$ cat src/rtl/adder_pkg.sv
// Shared types for the Brent-Kung adder datapath: PG word layout, buffer
// states and the per-bit propagate/generate rule.
package adder_pkg;

  localparam int ADDER_WIDTH = 32;

  typedef struct packed {
    logic [ADDER_WIDTH:0] p;
    logic [ADDER_WIDTH:0] g;
  } pg_word_t;

  typedef enum logic [1:0] {
    EMPTY = 2'd0,
    ONE   = 2'd1,
    TWO   = 2'd2
  } buf_state_e;

  // Subtraction folds into addition by inverting B and the carry-in; slot 0 carries c0.
  function automatic pg_word_t pg_compute(input logic [ADDER_WIDTH-1:0] a,
                                          input logic [ADDER_WIDTH-1:0] b,
                                          input logic                   cin,
                                          input logic                   sub);
    logic [ADDER_WIDTH-1:0] b_eff;
    pg_word_t               w;
    b_eff = b ^ {ADDER_WIDTH{sub}};
    w.p   = {a ^ b_eff, 1'b0};
    w.g   = {a & b_eff, (sub ? ~cin : cin)};
    return w;
  endfunction

endpackage

$ cat src/rtl/pg_skid_buf.sv
// Two-entry skid buffer for PG words: full throughput with a registered
// in_ready, beats kept in arrival order.
module pg_skid_buf
  import adder_pkg::*;
(
  input  logic     clk,
  input  logic     rst,
  input  logic     in_valid,
  output logic     in_ready,
  input  pg_word_t in_data,
  output logic     out_valid,
  input  logic     out_ready,
  output pg_word_t out_data
);

  buf_state_e state_q, state_d;
  pg_word_t   main_q, main_d;
  pg_word_t   skid_q, skid_d;
  logic       in_ready_q, in_ready_d;
  logic       out_valid_q, out_valid_d;
  logic       accept_s;
  logic       pop_s;

  assign in_ready  = in_ready_q;
  assign out_valid = out_valid_q;
  assign out_data  = main_q;

  always_comb begin
    state_d  = state_q;
    main_d   = main_q;
    skid_d   = skid_q;
    accept_s = in_valid & in_ready_q;
    pop_s    = out_valid_q & out_ready;
    case (state_q)
      EMPTY: begin
        if (accept_s) begin
          main_d  = in_data;
          state_d = ONE;
        end else begin
          state_d = EMPTY;
        end
      end
      ONE: begin
        if (accept_s && pop_s) begin
          main_d  = in_data;
          state_d = ONE;
        end else if (accept_s) begin
          skid_d  = in_data;
          state_d = TWO;
        end else if (pop_s) begin
          state_d = EMPTY;
        end else begin
          state_d = ONE;
        end
      end
      TWO: begin
        // in_ready is low here, so only a pop can move the buffer.
        if (pop_s) begin
          main_d  = skid_q;
          state_d = ONE;
        end else begin
          state_d = TWO;
        end
      end
      default: begin
        state_d = EMPTY;
      end
    endcase
    out_valid_d = (state_d != EMPTY);
    in_ready_d  = (state_d != TWO);
  end

  always_ff @(posedge clk) begin
    if (rst) begin
      state_q     <= EMPTY;
      main_q      <= pg_word_t'(0);
      skid_q      <= pg_word_t'(0);
      in_ready_q  <= 1'b1;
      out_valid_q <= 1'b0;
    end else begin
      state_q     <= state_d;
      main_q      <= main_d;
      skid_q      <= skid_d;
      in_ready_q  <= in_ready_d;
      out_valid_q <= out_valid_d;
    end
  end

endmodule

$ cat src/rtl/pg_gen_stage.sv
// Registered operand front end of the Brent-Kung adder: turns operand beats
// into per-bit propagate/generate vectors with index 0 holding the carry-in.
module pg_gen_stage
  import adder_pkg::*;
#(
  parameter int WIDTH = ADDER_WIDTH
) (
  input  logic             clk,
  input  logic             rst,
  input  logic             in_valid,
  output logic             in_ready,
  input  logic [WIDTH-1:0] in_a,
  input  logic [WIDTH-1:0] in_b,
  input  logic             in_cin,
  input  logic             in_sub,
  output logic             out_valid,
  input  logic             out_ready,
  output logic [WIDTH:0]   out_p,
  output logic [WIDTH:0]   out_g
);

  pg_word_t pg_in_s;
  pg_word_t pg_out_s;

  assign pg_in_s = pg_compute(in_a, in_b, in_cin, in_sub);

  pg_skid_buf u_skid (
    .clk       (clk),
    .rst       (rst),
    .in_valid  (in_valid),
    .in_ready  (in_ready),
    .in_data   (pg_in_s),
    .out_valid (out_valid),
    .out_ready (out_ready),
    .out_data  (pg_out_s)
  );

  assign out_p = pg_out_s.p;
  assign out_g = pg_out_s.g;

endmodule

$ cat config.mk
export PLATFORM = asap7
export DESIGN_NAME = pg_gen_stage
export DESIGN_NICKNAME = d
export VERILOG_FILES = /design/src/rtl/adder_pkg.sv /design/src/rtl/pg_skid_buf.sv /design/src/rtl/pg_gen_stage.sv
export SDC_FILE = /design/constraint.sdc
export NUM_CORES = 1
export LEC_CHECK = 0
export BUFFER_PORTS_ARGS = -buffer_cell BUFx4_ASAP7_75t_R
export CORE_MARGIN = 1
export CORE_UTILIZATION = 24
export CORNER = TC
export CTS_CLUSTER_SIZE = 10
export DETAILED_ROUTE_END_ITERATION = 10
export PLACE_DENSITY = 0.51
export SYNTH_ARGS = -nofsm -noshare
export SYNTH_HDL_FRONTEND = slang
export SYNTH_SLANG_ARGS = --single-unit
export TNS_END_PERCENT = 50
$ cat constraint.sdc
# times in ps, capacitances in fF
create_clock -name clk -period 719 [get_ports clk]
set_input_delay 143.8 -clock clk [delete_from_list [all_inputs] [get_ports clk]]
set_output_delay 143.8 -clock clk [all_outputs]
set_load 2 [all_outputs]
==> results of run 1 <==
-- logic make-up after synthesis --
logic type,Yosys count
xor gates and xnor gates,66
and+or+nand+nor,140
DFF,134
AOI/OAI and AO/OA,235
other,1
buffers and inverters,165
-- per-stage QoR --
| step | hold WS [ps] | total power [µW] |
|---|---|---|
| floorplan | 56.4 | 429 |
| global placement | 58.2 | 478 |
| detailed placement | 57.8 | 479 |
| CTS | 58.8 | 757 |
| global route | 59.5 | 774 |
| finish | 58.0 | 748 |
-- critical path, cell delays in order --
cell and delay, ps:
BUFx4 25, AO21x2 29, AO32x2 104, OA211x2 87
AOI211x1 16
-- cell type report --
| class | instances | share of cell area (%) |
|---|---|---|
| tie cells | 1 | 0.0349 |
| flip-flops and latches | 134 | 31.2 |
| clock buffers | 27 | 4.86 |
| well taps | 154 | 3.59 |
| inverters | 104 | 3.68 |
| multi-input cells | 441 | 44.5 |
| clock inverters | 5 | 0.338 |
| repair buffers | 145 | 11.8 |
-- worst max path at each step --
stage	endpoint	slack [ps]
after floorplan	u_skid.out_data[60]$_SDFFE_PP0P_	383
after global placement	u_skid.out_data[17]$_SDFFE_PP0P_	276
after detailed placement	u_skid.out_data[15]$_SDFFE_PP0P_	277
after CTS	u_skid.out_data[49]$_SDFFE_PP0P_	355
after global routing	u_skid.out_data[51]$_SDFFE_PP0P_	337
final	u_skid.out_data[16]$_SDFFE_PP0P_	348
-- flip-flops by register name, indices dropped and copies added (netlist names) --
signal and cells:
u_skid.out_valid 1, u_skid.skid_q 65, u_skid.state_q 2, u_skid.out_data 65
u_skid.in_ready 1
-- cell usage after synthesis --
library cell  count
BUFx4f            1
DFFHQNx1        134
XOR2x2           35
OA211x2          98
OR4x2             1
BUFx6f            9
OA21x2            3
XNOR2x2           2
AND3x1            2
INVx2             2
AO32x1            2
TIELOx1           1
NOR2x1            1
OR2x2            33
INVx3             1
AOI211x1         64
NAND3x1          32
INVx1           101
XOR2x1           29
BUFx12f           3
AO21x1           32
BUFx2            36
NAND2x1          67
AO21x2            2
AND2x2            4
BUFx3            12
AOI21x1          34
-- power breakdown --
group	internal, µW	switching (µW)
sequential	263	15.6
combinational	96.4	94.4
clock	182	97.5
-- per-layer routing --
metal  track usage [%]  wire, µm  vias up
M7                   0         0        -
M6                   0         0        0
M5                1.98        82        0
M4                1.80       142      101
M3                10.2      1040      289
M2                12.0       992     3694
M1                   -         -     2666
==> results by group, run 1 <==
Status
  – Status: finished, final reports clean

STA
  – Final setup margin: 348 ps
  – RSZ-0062 raised after global routing: no
  – Tightest Pin Transition: 248 ps
  – Setup TNS: 0 ps
  – Max-slew violation count: 0
  – Fin crit share: roughly 52%
  – # setup viols final: 0
  – Maximum clock rate: around 2.7 GHz
  – Final Hold Viols: 0
  – Worst Skew: 5.81 ps
  – Fin crit period: 371 ps
  – Rel. slew slack: a little under a quarter

Detailed routing
  – Drt initial violations: 123
  – Remaining DRCs: 0
  – WL/cell: around 2.2 µm
  – DR pass1 iterations: 3
  – ANT nets after route: 0
  – Post-Route WL: between 2000 and 2500 µm
  – Vias per inst: 6.68
  – DR vias: 6750

Worst setup path
  – CP required: 779 ps
  – R2R setup slack: 351 ps
  – CP Launch Type: input pin
  – Crit path max fanout: 66
  – RR Startpoint: u_skid.state_q[1]$_SDFF_PP0_
  – Worst R2R End: u_skid.out_data[16]$_SDFFE_PP0P_
  – Crit. Startpoint: out_ready
  – WS Path Type: input pin to register
  – Crit path DAT: 430 ps
  – Crit. End Element: register
  – Worst reg2reg path depth: 5

Min path
  – Hold endpoint: u_skid.out_data[11]$_SDFFE_PP0P_
  – Hold Crit Class: register to register
  – Hold Crit Start: u_skid.out_data[11]$_SDFFE_PP0P_
  – Worst hold path depth: 1

CTS
  – CTS tree: done
  – Worst-Skew Late Latency: 87 ps
  – CTS Buf Count: 17
  – CTS resizes: 0
  – # hold bufs at CTS: 0
  – H-Tree Depth: 4
  – Setup bufs post-CTS: 0
  – CTS Sinks: 134
  – CTS root buffer: BUFx4
  – CTS Buffer Depth: 2
  – Reg clk slew, reported paths: 15 ps

Floorplanning
  – CORE AREA: 434 µm²
  – Die area: 527 µm²
  – Rows: slightly below 80
  – Die width: 23.0 µm
  – # IOs: 138
  – Die height: roughly 23 µm
  – Initial Util: 24.3%

Synth
  – Post-synthesis simple-gate area fraction: 13.9%
  – Largest family of logic cells by synthesized area: compound AO/OA/AOI/OAI gates
  – XOR/XNOR share of the synthesized area: 10.4%
  – #FFs+latches synth: approximately 130
  – Adder-cell share of the synthesized area: 0%
  – Synth top area cells: DFFHQNx1, OA211x2, AOI211x1
  – Post-synthesis compound-gate area fraction: between 20% and 30%
  – Synthesized cell area: 105 µm²
  – YS warnings: 1
  – Part of the Yosys area used for sequential elements: 37.1%
  – Area leader, netlist: DFFHQNx1
  – Syn avg cell area: 0.142 µm²
  – Share of the synthesized area in the top cell type: 37.1%
  – Post-Synthesis Cells: 741
  – Post-synth cell types: 27
  – Mapped Nets: 811

Cells and area
  – Most frequent cells in the layout: BUFx4, DFFHQNx1, INVx1
  – Layout Cells excl Fill: 1011
  – Share of cells above drive strength 1: 41.9%
  – Area of the multi-input gates: 55.8 µm²
  – Filler Cell Count: ~1900
  – Number of diodes: 0
  – Fin util: 28.8%
  – # nets final: around 910
  – FF+latch area: 39.1 µm²
  – Commonest non-fill, non-tap cell in the layout: BUFx4
  – Finished Cell Area: 125 µm²
  – Area growth from synthesis to layout: 18.8%

Place
  – Placed cells: 979
  – HPWL reported at the end of detailed placement: 1440 µm
  – Post-DP Area: between 100 and 150 µm²
  – Port bufs: around 140
  – RD Place Congestion: 0.509
  – DP Worst Slack: 277 ps

Pwr
  – Leakage Power: 0.107 µW
  – Power per cell area: 5980 nW/µm²
  – Max VDD drop: around 1400 µV

Global route
  – All-Layer GR Usage: roughly 5.3%
  – Overflow after GRT: 0
  – First-pass GRT wire length: 3510 µm
  – Number of global-route vias before repair: 6639
  – Largest net degree at the start of global routing: 75

Job
  – Max Cap Violations: 0
(Power assumes the default switching activity.)
==> run 2, diff against run 1 <==
--- a/config.mk
+++ b/config.mk
@@ -5,13 +5,14 @@
 export SDC_FILE = /design/constraint.sdc
 export NUM_CORES = 1
 export LEC_CHECK = 0
+export ABC_AREA = 1
 export BUFFER_PORTS_ARGS = -buffer_cell BUFx4_ASAP7_75t_R
 export CORE_MARGIN = 1
 export CORE_UTILIZATION = 24
 export CORNER = TC
 export CTS_CLUSTER_SIZE = 10
 export DETAILED_ROUTE_END_ITERATION = 10
-export PLACE_DENSITY = 0.51
+export PLACE_DENSITY = 0.5
 export SYNTH_ARGS = -nofsm -noshare
 export SYNTH_HDL_FRONTEND = slang
 export SYNTH_SLANG_ARGS = --single-unit
==> constraint.sdc (replaced) <==
# times in ps, capacitances in fF
create_clock -name clk -period 350 [get_ports clk]
set_input_delay 70 -clock clk [delete_from_list [all_inputs] [get_ports clk]]
set_output_delay 70 -clock clk [all_outputs]
set_load 2 [all_outputs]
==> results by group, run 2 <==
Worst setup path
  – Crit path max fanout: 26 (was 66)
  – Crit path DAT: 358 ps (was 430 ps)
  – WS Path Type: register to register (was input pin to register)
  – Worst path most repeated cell: NOR2x1
  – Slowest cell on the critical path: DFFHQNx1 (was AO32x2)
  – Crit. End Element: register (unchanged)
  – CP cell instances: INVx1 -> NOR2x1 -> BUFx3 -> NAND2x1 -> NAND3x1 -> NOR2x1 -> NOR2x1 (was BUFx4 -> AO21x2 -> AO32x2 -> OA211x2 -> AOI211x1)
  – RR Startpoint: u_skid.state_q[0]$_SDFF_PP0_ (was u_skid.state_q[1]$_SDFF_PP0_)
  – CP required: 414 ps (was 779 ps)
  – Critical path buffers and inverters: 2 (was 1)
  – Highest cell delay on the worst timing path: 66 ps (was 104 ps)
  – Worst path top cell family by delay: simple AND/OR/NAND/NOR gates (was compound AO/OA/AOI/OAI gates)
  – CP Launch Type: register (was input pin)
  – Worst reg2reg path depth: 7 (was 5)
  – Worst R2R End: u_skid.out_data[45]$_SDFFE_PP0P_ (was u_skid.out_data[16]$_SDFFE_PP0P_)
  – R2R setup slack: 56 ps (was 351 ps)

Min path
  – Worst hold path depth: 4 (was 1)
  – Hold Crit Start: out_ready (was u_skid.out_data[11]$_SDFFE_PP0P_)
  – Hold endpoint: u_skid.state_q[1]$_SDFF_PP0_ (was u_skid.out_data[11]$_SDFFE_PP0P_)
  – Hold Crit Class: input pin to register (was register to register)

Synth
  – YS warnings: 1 (unchanged)
  – Syn avg cell area: 0.114 µm² (was 0.142 µm²)
  – Part of the Yosys area used for sequential elements: 28.4% (was 37.1%)
  – Mapped Nets: 1283 (was 811)
  – Post-synth cell types: 24 (was 27)
  – Share of the synthesized area in the top cell type: 28.4% (was 37.1%)
  – Synthesized cell area: 138 µm² (was 105 µm²)
  – Post-Synthesis Cells: 1213 (was 741)
  – Cell with the most instances after synthesis: NOR2x1 (was DFFHQNx1)
  – Synth async-reset ratio: 0% (unchanged)
  – Area leader, netlist: DFFHQNx1 (unchanged)
  – Top post-synthesis cells by count: NOR2x1, INVx1, OAI21x1 (was DFFHQNx1, INVx1, OA211x2)
  – #FFs+latches synth: 134 (unchanged)
  – Main flop type after synthesis: DFFHQNx1 (unchanged)
  – Synth top area cells: DFFHQNx1, OAI21x1, NOR2x1 (was DFFHQNx1, OA211x2, AOI211x1)

Pwr
  – Max VDD drop: 3770 µV (was 1360 µV)
  – Power per cell area: 11200 nW/µm² (was 5980 nW/µm²)
  – Leakage Power: 0.138 µW (was 0.107 µW)

CTS
  – # hold bufs at CTS: 0 (unchanged)
  – CTS resizes: 0 (unchanged)
  – CTS tree: done (unchanged)
  – H-Tree Depth: 4 (unchanged)
  – Reg clk slew, reported paths: 13 ps (was 15 ps)
  – CTS Buffer Depth: 2 (unchanged)
  – CTS Sinks: 134 (unchanged)
  – Worst-Skew Late Latency: 79 ps (was 87 ps)
  – CTS Buf Count: 17 (unchanged)
  – Setup bufs post-CTS: 0 (unchanged)
  – CTS root buffer: BUFx8 (was BUFx4)

Detailed routing
  – DR WL M4: 243 µm (was 142 µm)
  – Remaining DRCs: 0 (unchanged)
  – Highest metal used: M5 (unchanged)
  – Post-Route WL: 3190 µm (was 2260 µm)
  – WL/cell: 2.12 µm (was 2.24 µm)
  – ANT nets after route: 0 (unchanged)
  – Drt initial violations: 80 (was 123)
  – DR vias: 9287 (was 6750)
  – M3 WL: 1490 µm (was 1040 µm)
  – Vias per inst: 6.16 (was 6.68)
  – DR pass1 iterations: 4 (was 3)
  – M2 WL: 1360 µm (was 992 µm)

Place
  – Placed cells: 1476 (was 979)
  – Port bufs: 136 (unchanged)
  – HPWL reported at the end of detailed placement: 2330 µm (was 1440 µm)
  – RD Place Congestion: 0.545 (was 0.509)

Cells and area
  – Layout Cells excl Fill: 1507 (was 1011)
  – Filler Cell Count: 2640 (was 1926)
  – Share of cells above drive strength 1: 20.1% (was 41.9%)
  – # nets final: 1389 (was 914)
  – Commonest non-fill, non-tap cell in the layout: NOR2x1 (was BUFx4)
  – Most frequent cells in the layout: NOR2x1, INVx1, OAI21x1 (was BUFx4, DFFHQNx1, INVx1)
  – Area growth from synthesis to layout: 17.5% (was 18.8%)
  – Number of diodes: 0 (unchanged)
  – FF+latch area: 39.1 µm² (unchanged)
  – Area of the multi-input gates: 82.3 µm² (was 55.8 µm²)

STA
  – Final Hold Viols: 0 (unchanged)
  – Fin crit period: 294 ps
  – Tightest Pin Transition: 173 ps (was 248 ps)
  – Max-slew violation count: 0 (unchanged)
  – Fin crit share: 83.9%
  – Setup TNS: 0 ps (unchanged)
  – Maximum clock rate: 3.41 GHz
  – Worst Skew: 5.39 ps (was 5.81 ps)
  – Rel. slew slack: 45.9% (was 22.6%)
  – RSZ-0062 raised after global routing: no (unchanged)
  – # setup viols final: 0 (unchanged)

Global route
  – Largest net degree at the start of global routing: 69 (was 75)
  – All-Layer GR Usage: 5.89% (was 5.30%)
  – Number of global-route vias before repair: 8822 (was 6639)
  – Overflow after GRT: 0 (unchanged)
  – First-pass GRT wire length: 4870 µm (was 3510 µm)

Floorplanning
  – Die area: 674 µm² (was 527 µm²)
  – Rows: 88 (was 77)
  – CORE AREA: 568 µm² (was 434 µm²)
  – Initial Util: 24.2% (was 24.3%)
  – Die width: 26.0 µm (was 23.0 µm)
  – Die height: 26.0 µm (was 23.0 µm)
  – # IOs: 138 (unchanged)

Job
  – Max Cap Violations: 0 (unchanged)

Status
  – Status: finished, final reports clean (unchanged)
## run 2: worst max-delay path by stage
| stage | from | slack [ps] | cells after the start | to |
|---|---|---|---|---|
| floorplan | in_sub | 93 | 8 | u_skid.skid_q[35]$_SDFFE_PP0P_ |
| global placement | in_sub | 56 | 7 | u_skid.out_data[56]$_SDFFE_PP0P_ |
| detailed placement | in_sub | 57 | 7 | u_skid.out_data[56]$_SDFFE_PP0P_ |
| CTS | u_skid.state_q[0]$_SDFF_PP0_ | 59 | 7 | u_skid.out_data[45]$_SDFFE_PP0P_ |
| global route | u_skid.state_q[0]$_SDFF_PP0_ | 43 | 7 | u_skid.out_data[41]$_SDFFE_PP0P_ |
| finish | u_skid.state_q[0]$_SDFF_PP0_ | 56 | 7 | u_skid.out_data[45]$_SDFFE_PP0P_ |
## run 2: kinds of logic (layout without fill, tap and decap cells)
| logic type | Yosys count | in the layout | share of synthesized area [%] |
|---|---|---|---|
| AO/OA/AOI/OAI | 270 | 270 | 22.8 |
| XOR/XNOR | 33 | 33 | 3.84 |
| buffers and inverters | 283 | 401 | 11.9 |
| flip-flops | 134 | 134 | 28.4 |
| other | 1 | 1 | 0.0317 |
| AND/OR/NAND/NOR | 492 | 492 | 33.0 |
## run 2: cell type report
class	count	area share, %
Tap cell	176	3.17
Inverter	206	5.62
Tie cell	1	0.0270
Clock buffer	27	5.12
Clock inverter	4	0.216
Timing Repair Buffer	164	10.8
Sequential cell	134	24.1
Multi-Input combinational cell	795	50.8
## run 2: power breakdown
part | total, µW | internal (µW) | leakage, µW | switching, µW
logic | 528 | 202 | 0.0942 | 326
registers | 549 | 535 | 0.0299 | 14.1
clock network | 739 | 513 | 0.0135 | 227
## run 2: worst min-delay path: stages
cell and delay (ps):
BUFx4 21, INVx1 13, OAI21x1 15, AOI21x1 12
## run 2: metal layers
layer | up-vias | track usage [%]
M7 | - | 0
M6 | 0 | 0
M5 | 0 | 1.41
M4 | 78 | 2.37
M3 | 354 | 11.4
M2 | 4974 | 13.5
M1 | 3881 | -
## run 2: through the flow
step	worst slack, ps	hold WS (ps)	power, µW	cell area, µm²	util, %
after global routing	42.7	37.3	1880	162	28.5
after CTS	59.4	36.3	1840	162	28.5
after global placement	56.4	64.5	1100	153	26.9
final	56.5	40.7	1820	162	28.5
after detailed placement	56.9	65.3	1100	153	26.9
after floorplan	93.4	63.6	970	138	-
